## src/rtl/vga_sync_gen.sv

```systemverilog
//------------------------------------------------------------------------------
// vga_sync_gen
//
// Timing generator for 640x480@60 Hz VGA on the DE10-Lite. It runs from the
// 50 MHz board clock and derives a divide-by-2 pixel clock enable. It feeds the
// pixel/colour stage with the current pixel coordinate and a request strobe.
// HS, VS and display-enable are delayed by PIPE_DELAY pixel ticks, so they
// leave the FPGA aligned with the colour stage's registered RGB outputs.
//
// Parameters
//   H_ACTIVE/H_FP/H_SYNC/H_BP  horizontal timing in pixels (640/16/96/48)
//   V_ACTIVE/V_FP/V_SYNC/V_BP  vertical timing in lines    (480/10/2/33)
//   SYNC_POL                   active level of HS/VS (0 = active-low)
//   PIPE_DELAY                 pixel ticks of delay on HS/VS/de, 0..7
//   H_TOTAL and V_TOTAL must both be <= 1024 (the counters are 10 bits).
//
// Ports
//   MAX10_CLK1_50  in   50 MHz clock; all logic on the rising edge
//   rst_n          in   asynchronous active-low reset
//   pix_ce         out  pixel clock enable, high on every second clock
//   x              out  horizontal count, 0..H_TOTAL-1
//   y              out  vertical count,   0..V_TOTAL-1
//   req            out  (x,y) is visible and the generator is running
//   line_start     out  one-clock pulse at x==0 on a pix_ce cycle
//   frame_start    out  one-clock pulse at (x,y)==(0,0) on a pix_ce cycle
//   VGA_HS         out  horizontal sync, delayed PIPE_DELAY pixel ticks
//   VGA_VS         out  vertical sync,   delayed PIPE_DELAY pixel ticks
//   de             out  display enable (req delayed PIPE_DELAY pixel ticks)
//------------------------------------------------------------------------------
module vga_sync_gen #(
  parameter int H_ACTIVE   = 640,
  parameter int H_FP       = 16,
  parameter int H_SYNC     = 96,
  parameter int H_BP       = 48,
  parameter int V_ACTIVE   = 480,
  parameter int V_FP       = 10,
  parameter int V_SYNC     = 2,
  parameter int V_BP       = 33,
  parameter bit SYNC_POL   = 1'b0,
  parameter int PIPE_DELAY = 2
) (
  input  logic       MAX10_CLK1_50,
  input  logic       rst_n,
  output logic       pix_ce,
  output logic [9:0] x,
  output logic [9:0] y,
  output logic       req,
  output logic       line_start,
  output logic       frame_start,
  output logic       VGA_HS,
  output logic       VGA_VS,
  output logic       de
);

  //----------------------------------------------------------------------------
  // Derived timing constants
  //----------------------------------------------------------------------------
  localparam int H_TOTAL = H_ACTIVE + H_FP + H_SYNC + H_BP;
  localparam int V_TOTAL = V_ACTIVE + V_FP + V_SYNC + V_BP;

  // Last count values before wrap.
  localparam logic [9:0] H_LAST = 10'(H_TOTAL - 1);
  localparam logic [9:0] V_LAST = 10'(V_TOTAL - 1);

  // Window bounds are 11 bits wide. A sync pulse may end exactly at 1024
  // when the back porch is zero, and that end value must not truncate to 0.
  localparam logic [10:0] H_VIS_END  = 11'(H_ACTIVE);
  localparam logic [10:0] H_SYNC_BEG = 11'(H_ACTIVE + H_FP);
  localparam logic [10:0] H_SYNC_END = 11'(H_ACTIVE + H_FP + H_SYNC);
  localparam logic [10:0] V_VIS_END  = 11'(V_ACTIVE);
  localparam logic [10:0] V_SYNC_BEG = 11'(V_ACTIVE + V_FP);
  localparam logic [10:0] V_SYNC_END = 11'(V_ACTIVE + V_FP + V_SYNC);

  //----------------------------------------------------------------------------
  // State
  //----------------------------------------------------------------------------
  logic       r_run;      // cleared by reset, set on the first edge after it
  logic       r_pix_ce;   // divide-by-2 toggle
  logic [9:0] r_h_cnt;
  logic [9:0] r_v_cnt;

  logic [10:0] w_h_ext;
  logic [10:0] w_v_ext;
  logic        w_h_last;
  logic        w_v_last;
  logic        w_h_vis;
  logic        w_v_vis;
  logic        w_hs_act;
  logic        w_vs_act;
  logic        w_req_raw;
  logic        w_hs_raw;
  logic        w_vs_raw;
  logic        w_line_start;

  //----------------------------------------------------------------------------
  // Run flag and pixel clock enable
  //
  // The toggle leaves reset at 0, so its first edge after release sets it to
  // 1. That is the same edge that sets r_run. The run flag therefore starts
  // on a pix_ce cycle, and the counters first step on the edge after it.
  //----------------------------------------------------------------------------
  // NOTE: clocked state uses non-blocking (<=) assignments. Every register
  // then samples pre-edge values, regardless of the order the blocks run in.
  always_ff @(posedge MAX10_CLK1_50 or negedge rst_n) begin
    if (!rst_n) begin
      r_run    <= 1'b0;
      r_pix_ce <= 1'b0;
    end else begin
      r_run    <= 1'b1;
      r_pix_ce <= ~r_pix_ce;
    end
  end

  //----------------------------------------------------------------------------
  // Raster counters: they step only on edges that end a pix_ce cycle, so each
  // (x,y) is held for exactly two clocks.
  //----------------------------------------------------------------------------
  assign w_h_last = (r_h_cnt == H_LAST);
  assign w_v_last = (r_v_cnt == V_LAST);

  always_ff @(posedge MAX10_CLK1_50 or negedge rst_n) begin
    if (!rst_n) begin
      r_h_cnt <= '0;
      r_v_cnt <= '0;
    end else if (r_pix_ce) begin
      if (w_h_last) begin
        r_h_cnt <= '0;
        // On the bottom-right pixel both counters wrap on the same edge.
        r_v_cnt <= w_v_last ? '0 : r_v_cnt + 10'd1;
      end else begin
        r_h_cnt <= r_h_cnt + 10'd1;
      end
    end
  end

  //----------------------------------------------------------------------------
  // Undelayed decode of the current raster position
  //----------------------------------------------------------------------------
  assign w_h_ext   = {1'b0, r_h_cnt};
  assign w_v_ext   = {1'b0, r_v_cnt};

  assign w_h_vis   = (w_h_ext < H_VIS_END);
  assign w_v_vis   = (w_v_ext < V_VIS_END);
  assign w_hs_act  = (w_h_ext >= H_SYNC_BEG) && (w_h_ext < H_SYNC_END);
  assign w_vs_act  = (w_v_ext >= V_SYNC_BEG) && (w_v_ext < V_SYNC_END);

  assign w_req_raw = r_run && w_h_vis && w_v_vis;
  assign w_hs_raw  = w_hs_act ? SYNC_POL : ~SYNC_POL;
  assign w_vs_raw  = w_vs_act ? SYNC_POL : ~SYNC_POL;

  // These strobes are qualified by pix_ce. Each one therefore lasts a single
  // clock, even though x==0 is held for two clocks.
  assign w_line_start = r_pix_ce && r_run && (r_h_cnt == 10'd0);

  assign pix_ce      = r_pix_ce;
  assign x           = r_h_cnt;
  assign y           = r_v_cnt;
  assign req         = w_req_raw;
  assign line_start  = w_line_start;
  assign frame_start = w_line_start && (r_v_cnt == 10'd0);

  //----------------------------------------------------------------------------
  // Output delay line
  //
  // Stage 0 captures the raw levels on the edge that ends their pix_ce
  // cycle. Each further stage adds one pixel tick (two clocks), so the pins
  // lag the counters by exactly 2*PIPE_DELAY clocks.
  //----------------------------------------------------------------------------
  if (PIPE_DELAY == 0) begin : g_no_delay
    assign VGA_HS = w_hs_raw;
    assign VGA_VS = w_vs_raw;
    assign de     = w_req_raw;
  end else begin : g_delay
    logic [PIPE_DELAY-1:0] r_hs_pipe;
    logic [PIPE_DELAY-1:0] r_vs_pipe;
    logic [PIPE_DELAY-1:0] r_de_pipe;

    // NOTE: unlike a data RAM, every stage of this shift register is reset.
    // Stale stages would otherwise replay a fragment of the old frame's sync
    // pulse after a mid-frame reset.
    always_ff @(posedge MAX10_CLK1_50 or negedge rst_n) begin
      if (!rst_n) begin
        r_hs_pipe <= {PIPE_DELAY{~SYNC_POL}};
        r_vs_pipe <= {PIPE_DELAY{~SYNC_POL}};
        r_de_pipe <= '0;
      end else if (r_pix_ce) begin
        r_hs_pipe[0] <= w_hs_raw;
        r_vs_pipe[0] <= w_vs_raw;
        r_de_pipe[0] <= w_req_raw;
        for (int i = 1; i < PIPE_DELAY; i++) begin
          r_hs_pipe[i] <= r_hs_pipe[i-1];
          r_vs_pipe[i] <= r_vs_pipe[i-1];
          r_de_pipe[i] <= r_de_pipe[i-1];
        end
      end
    end

    assign VGA_HS = r_hs_pipe[PIPE_DELAY-1];
    assign VGA_VS = r_vs_pipe[PIPE_DELAY-1];
    assign de     = r_de_pipe[PIPE_DELAY-1];
  end

endmodule

```

## config.mk

```make
export PLATFORM = asap7
export DESIGN_NAME = vga_sync_gen
export DESIGN_NICKNAME = d
export VERILOG_FILES = /design/src/rtl/vga_sync_gen.sv
export SDC_FILE = /design/constraint.sdc
export NUM_CORES = 1
export LEC_CHECK = 0
export BUFFER_PORTS_ARGS = -buffer_cell BUFx2_ASAP7_75t_R
export CORE_UTILIZATION = 50
export CORNER = TC
export DETAILED_ROUTE_END_ITERATION = 8
export PLACE_DENSITY = 0.74
export SYNTH_ARGS = -nofsm -noshare
export SYNTH_HDL_FRONTEND = slang
export SYNTH_SLANG_ARGS = --single-unit
export TNS_END_PERCENT = 100
```

## constraint.sdc

```tcl
# times in ps, capacitances in fF
create_clock -name MAX10_CLK1_50 -period 646 [get_ports MAX10_CLK1_50]
set_input_delay 129.2 -clock MAX10_CLK1_50 [delete_from_list [all_inputs] [get_ports MAX10_CLK1_50]]
set_output_delay 129.2 -clock MAX10_CLK1_50 [all_outputs]
set_load 2 [all_outputs]
```

==> results of run 1 <==
==> state kept, by name, summed over array words and instances, names as in the netlist <==
signal	flops
g_delay.r_de_pipe	2
pix_ce	1
y	10
r_run	1
g_delay.r_hs_pipe	2
x	10
g_delay.r_vs_pipe	2
==> Yosys cell counts, types with 3 or more instances <==
library cell / count / area share [%]
OR5x1: 3 / 1.6
AND2x2: 4 / 1.6
AND3x1: 8 / 3.2
BUFx2: 4 / 1.3
NAND2x1: 6 / 2.4
OR2x2: 4 / 1.6
XNOR2x2: 12 / 8.9
DFFASRHQNx1: 28 / 49
AND4x1: 6 / 2.8
AO21x1: 5 / 2.0
OR4x1: 11 / 5.2
AND5x1: 4 / 2.2
OA21x2: 5 / 2.4
INVx1: 26 / 5.2
OR3x1: 6 / 2.4
NOR2x1: 7 / 2.8
==> layer usage <==
metal	track usage (%)	part of all wire, %
M7	0	0
M6	0	0
M5	1.72	2.2
M4	2.25	9.8
M3	14.6	53
M2	15.0	35
==> cells in the final DEF (no fill, tap or decap), types with 2 or more instances in the layout <==
master,synthesis,layout
INVx2,2,2
OR5x1,3,3
AND4x1,6,6
OA211x2,2,2
OR4x1,11,11
AO21x1,5,5
XNOR2x2,12,12
NOR2x1,7,7
AND2x2,4,4
TIEHIx1,1,29
OR3x1,6,6
AND3x1,8,8
DFFASRHQNx1,28,28
BUFx2,4,31
AND5x1,4,4
INVx1,26,26
OR2x2,4,4
OA21x2,5,5
NAND2x1,6,6
==> path summary, 6_finish.rpt <==
kind / endpoint / slack, ps / cells past startpoint / start
setup / recovery: frame_start / 199 / 4 / pix_ce
hold reg to reg: g_delay.r_hs_pipe[1] / 69 / 2 / g_delay.r_hs_pipe[1]
setup reg to reg: y[6] / 331 / 4 / pix_ce
min in group asynchronous: g_delay.r_de_pipe[1] / 90 / 1 / rst_n
max in group asynchronous: g_delay.r_vs_pipe[0] / 496 / 1 / rst_n
hold / removal: g_delay.r_hs_pipe[1] / 69 / 2 / g_delay.r_hs_pipe[1]
==> power by group <==
part           total, mW  internal [mW]  leakage (nW)  switching, mW
Combinational    0.00311       0.000479          15.7        0.00261
Clock             0.0210        0.00554         0.281         0.0155
Sequential        0.0331         0.0330          4.54       0.000128
Total             0.0573         0.0390          20.5         0.0182
==> cell type report <==
class,count,area (um^2)
well taps,48,1.40
tie cells,29,1.27
inverters,28,1.25
flip-flops and latches,28,10.6
clock inverters,1,0.0729
clock buffers,3,0.219
multi-input cells,87,9.37
fillers,232,16.1
repair buffers,28,2.04
==> tightest hold or removal path, delay by kind of cell, from the launching register on <==
kind	cells	cell delay [ps]
compound gates	1	16
flops	1	67
simple gates	1	11
==> cell families after synthesis <==
family | count (synthesis) | synth area share [%]
buf+inv | 33 | 7.54
compound gates | 12 | 5.45
flops | 28 | 49.0
simple gates | 61 | 27.4
xor+xnor | 14 | 10.4
other cells | 1 | 0.202
==> per-stage QoR <==
| stage | hold slack (ps) | total power, mW | std cells |
|---|---|---|---|
| 2_1_floorplan | 52.5 | 0.0361 | 177 |
| 3_3_place_gp | 71.5 | 0.0375 | 248 |
| 3_5_place_dp | 71.8 | 0.0375 | 248 |
| 4_1_cts | 69.1 | 0.0576 | 252 |
| 5_1_grt | 71.5 | 0.0590 | 252 |
| 6_report | 68.7 | 0.0573 | 252 |
==> impl_results.md, run 1 <==
- Status: finished, final reports clean
- WP buf/inv: 2
- Yosys cell types: 24
- # diodes: 0
- CTS resizes: 0
- Vias: 1577
- # DRC: 0
- DR iter-0 viols: 32
- Height of the die: 8.58 um
- Pin slew with the least headroom to its limit: 132 ps
- Setup bufs post-CTS: 0
- Lkg Pwr: 20.5 nW
- Mapped Cells: 149
- H-tree levels: 1
- GP Congestion: 0.485
- Num rows: 24
- Hold Vio Cnt, Final: 0
- Worst hold path type: register to register
- Yosys warnings: 1
- Dpl ws: 268 ps
- CP delay by family, top: flip-flops
- CP arrival: 318 ps
- Die footprint: 73.7 um^2
- M4 wire length: 40 um
- DR vias/cell: 6.26
- Fraction of layout cells with a size suffix above 1: 30.4%
- Starting Density: 51.2%
- Clock root buffer: BUFx2
- Post-route clock period utilization: 69.2%
- Ys flop type: DFFASRHQNx1
- Post-route setup slack: 199 ps
- Hold_buf cts: 0
- GRT Overall Usage: 6.93%
- Slew headroom: 58.6%
- RSZ-0062 raised after global routing: no
- Synthesis-to-layout area growth: 21.1%
- Worst VDD drop: 0.662 mV
- Design area: 26.2 um^2
- Routed length on M2: 142 um
- TritonCTS clock tree: built
- Routed wire per std cell: 1.62 um
- Max cap viols: 0
- Worst skew pair latency: 53 ps
- Slowest cell on crit path: DFFASRHQNx1
- Sink Count: 28
- Startpoint types: register
- Critical Path End Type: primary output
- Critical path class: register to primary output
- Largest net degree at the start of global routing: 29
- FMAX: 2240 MHz
- TNS Setup: 0 ps
- Clock skew: 6.06 ps
- Ports: 29
- Clock slew at reported path FFs: 47 ps
- Die width: 8.58 um
- DP HPWL: 319 um
- Final min period: 447 ps
- Critical path required time: 517 ps
- Remaining global-route overflow: 0
- Cells along the critical path: INVx1 -> AND4x1 -> AND4x1 -> BUFx2
- ANT nets after route: 0
- Asr flop ratio synth: 100%
- Count of final setup violators: 0
- Core ar.: 42.3 um^2
- Sequential-to-total area share from yosys stat: 49.0%
- CP dominant cell by count: AND4x1
- Critical Path Fanout Max: 14
- Slowest stage delay, CP: 111 ps
- Post-Syn Area per Cell: 0.145 um^2
- Via count of the first global-routing pass: 1468
- First-pass GRT wire length: 668 um
- FF+latch count, synth: 28
- Num CTS Buffers: 3
- Routed WL: 408 um
- CTS max path bufs: 2
- Nets: 207
- Final Util: 62.0%
- First-pass iteration count of the detailed router: 2
- Synth Cell Area: 21.7 um^2
- IO buf count: 28
- Pwr/cell area: 2180 nW/um^2
- Final Max Slew Viols: 0
- WL M3: 215 um
- Cell Area, Placed: 26.0 um^2
Power figures use the tool's default switching activity.
==> inputs of run 2 (changes only) <==
- PLACE_DENSITY: 0.74 -> 0.76
- clock period: 646 -> 360 ps (I/O delays scaled with it)
==> impl_results.md, run 2 (synthesized netlist as in run 1, its figures left out) <==
- Vias: 1536 (was 1577)
- Starting Density: 51.2% (unchanged)
- Critical path class: register to primary output (unchanged)
- Critical Path End Type: primary output (unchanged)
- Sink Count: 28 (unchanged)
- Clock skew: 4.86 ps (was 6.06 ps)
- Reg2Reg Depth: 4 (unchanged)
- GP Congestion: 0.490 (was 0.485)
- Pwr/cell area: 3870 nW/um^2 (was 2180 nW/um^2)
- IO buf count: 28 (unchanged)
- DR vias/cell: 6.00 (was 6.26)
- Nets: 211 (was 207)
- Most frequent cells in the layout: 31 x BUFx2, 29 x TIEHIx1, 28 x DFFASRHQNx1, 26 x INVx1, 12 x XNOR2x2 (unchanged)
- # DRC: 0 (unchanged)
- Post-route setup slack: 9.54 ps (was 199 ps)
- Slew headroom: 60.5% (was 58.6%)
- DR iter-0 viols: 39 (was 32)
- Clock root buffer: BUFx2 (unchanged)
- Fraction of layout cells with a size suffix above 1: 31.7% (was 30.4%)
- Status: finished, final reports clean (unchanged)
- TNS Setup: 0 ps (unchanged)
- First-pass GRT wire length: 676 um (was 668 um)
- Worst skew pair latency: 52 ps (was 53 ps)
- CP arrival: 278 ps (was 318 ps)
- Num rows: 24 (unchanged)
- M4 wire length: 40 um (unchanged)
- Final min period: 350 ps
- Core ar.: 42.3 um^2 (unchanged)
- Num CTS Buffers: 3 (unchanged)
- First-pass iteration count of the detailed router: 4 (was 2)
- Largest net degree at the start of global routing: 29 (unchanged)
- Remaining global-route overflow: 0 (unchanged)
- H-tree levels: 1 (unchanged)
- Die width: 8.58 um (unchanged)
- Critical path required time: 288 ps (was 517 ps)
- Max cap viols: 0 (unchanged)
- Tot Pwr: 0.103 mW (was 0.0573 mW)
- CTS resizes: 0 (unchanged)
- CTS max path bufs: 2 (unchanged)
- Via count of the first global-routing pass: 1498 (was 1468)
- Routed WL: 414 um (was 408 um)
- Count of final setup violators: 0 (unchanged)
- Worst hold path type: input port to async pin (was register to register)
- Dpl ws: 57.6 ps (was 268 ps)
- Post-route clock period utilization: 97.4%
- # diodes: 0 (unchanged)
- WL M3: 213 um (was 215 um)
- FMAX: 2850 MHz
- GRT Overall Usage: 7.08% (was 6.93%)
- ANT nets after route: 0 (unchanged)
- Pin slew with the least headroom to its limit: 126 ps (was 132 ps)
- RSZ-0062 raised after global routing: no (unchanged)
- Hold Vio Cnt, Final: 0 (unchanged)
- Placed insts: 250 (was 248)
- Commonest non-fill, non-tap cell in the layout: BUFx2 (unchanged)
- Post-route insts no fill: 256 (was 252)
- Synthesis-to-layout area growth: 22.7% (was 21.1%)
- FILL cells: 238 (was 232)
- Height of the die: 8.58 um (unchanged)
- Die footprint: 73.7 um^2 (unchanged)
- Clock slew at reported path FFs: 47 ps (about the same)
- Final Max Slew Viols: 0 (unchanged)
- DP HPWL: 320 um (was 319 um)
- Worst VDD drop: 1.56 mV (was 0.662 mV)
- Routed length on M2: 141 um (was 142 um)
- Critical Path Fanout Max: 4 (was 14)
- TritonCTS clock tree: built (unchanged)
- Startpoint types: register (unchanged)
- Lkg Pwr: 21.4 nW (was 20.5 nW)
- Ports: 29 (unchanged)
- Routed wire per std cell: 1.62 um (about the same)
==> run 2: metal layers <==
layer,track usage (%),share of wire [%],vias up
M7,0,0,-
M1,-,-,586
M2,14.9,34,815
M3,14.5,51,112
M6,0,0,0
M5,3.16,4.6,0
M4,1.87,9.7,23
==> run 2: path summary, 6_finish.rpt <==
path	from	endpoint	slack (ps)
max in group asynchronous	rst_n	g_delay.r_hs_pipe[0]	266
hold / removal	rst_n	y[8]	31
min in group MAX10_CLK1_50	g_delay.r_de_pipe[0]	g_delay.r_de_pipe[1]	68
setup / recovery	x[6]	frame_start	10
hold reg to reg	g_delay.r_de_pipe[0]	g_delay.r_de_pipe[1]	68
setup reg to reg	pix_ce	y[5]	73
==> run 2: worst max-delay path, stage by stage, from the launching register on <==
cell,delay [ps]
DFFASRHQNx1,75
AND3x1,32
AND4x1,31
AND4x1,35
AND4x1,30
BUFx2,22
==> run 2: where the power goes <==
group / internal (mW) / total (mW) / switching [mW]
combinational: 0.000860 / 0.00549 / 0.00462
sequential: 0.0592 / 0.0595 / 0.000227
clock: 0.00993 / 0.0380 / 0.0280
==> run 2: timing repair <==
action / 4_1_cts / 5_1_grt
setup buffers: 2 / 0
setup endpoints to repair: 1 / 0
hold buffers: 0 / 0
endpoints found under the hold margin: 0 / 0
==> run 2: area by class of cell <==
| type | instances | area [um^2] | area share [%] |
|---|---|---|---|
| flip-flops and latches | 28 | 10.6 | 39.9 |
| clock buffers | 3 | 0.219 | 0.822 |
| clock inverters | 1 | 0.0729 | 0.274 |
| repair buffers | 32 | 2.39 | 8.99 |
| tie cells | 29 | 1.27 | 4.77 |
| well taps | 48 | 1.40 | 5.26 |
| multi-input cells | 87 | 9.37 | 35.3 |
| inverters | 28 | 1.25 | 4.71 |
==> run 2: stage by stage <==
step | utilization (%) | area (um^2) | hold slack [ps]
global placement | 61.7 | 26.1 | 70.6
finish | 62.8 | 26.6 | 31.0
global route | 62.8 | 26.6 | 31.4
CTS | 62.8 | 26.6 | 32.6
detailed placement | 61.7 | 26.1 | 71.3
floorplan | - | 22.9 | 45.3
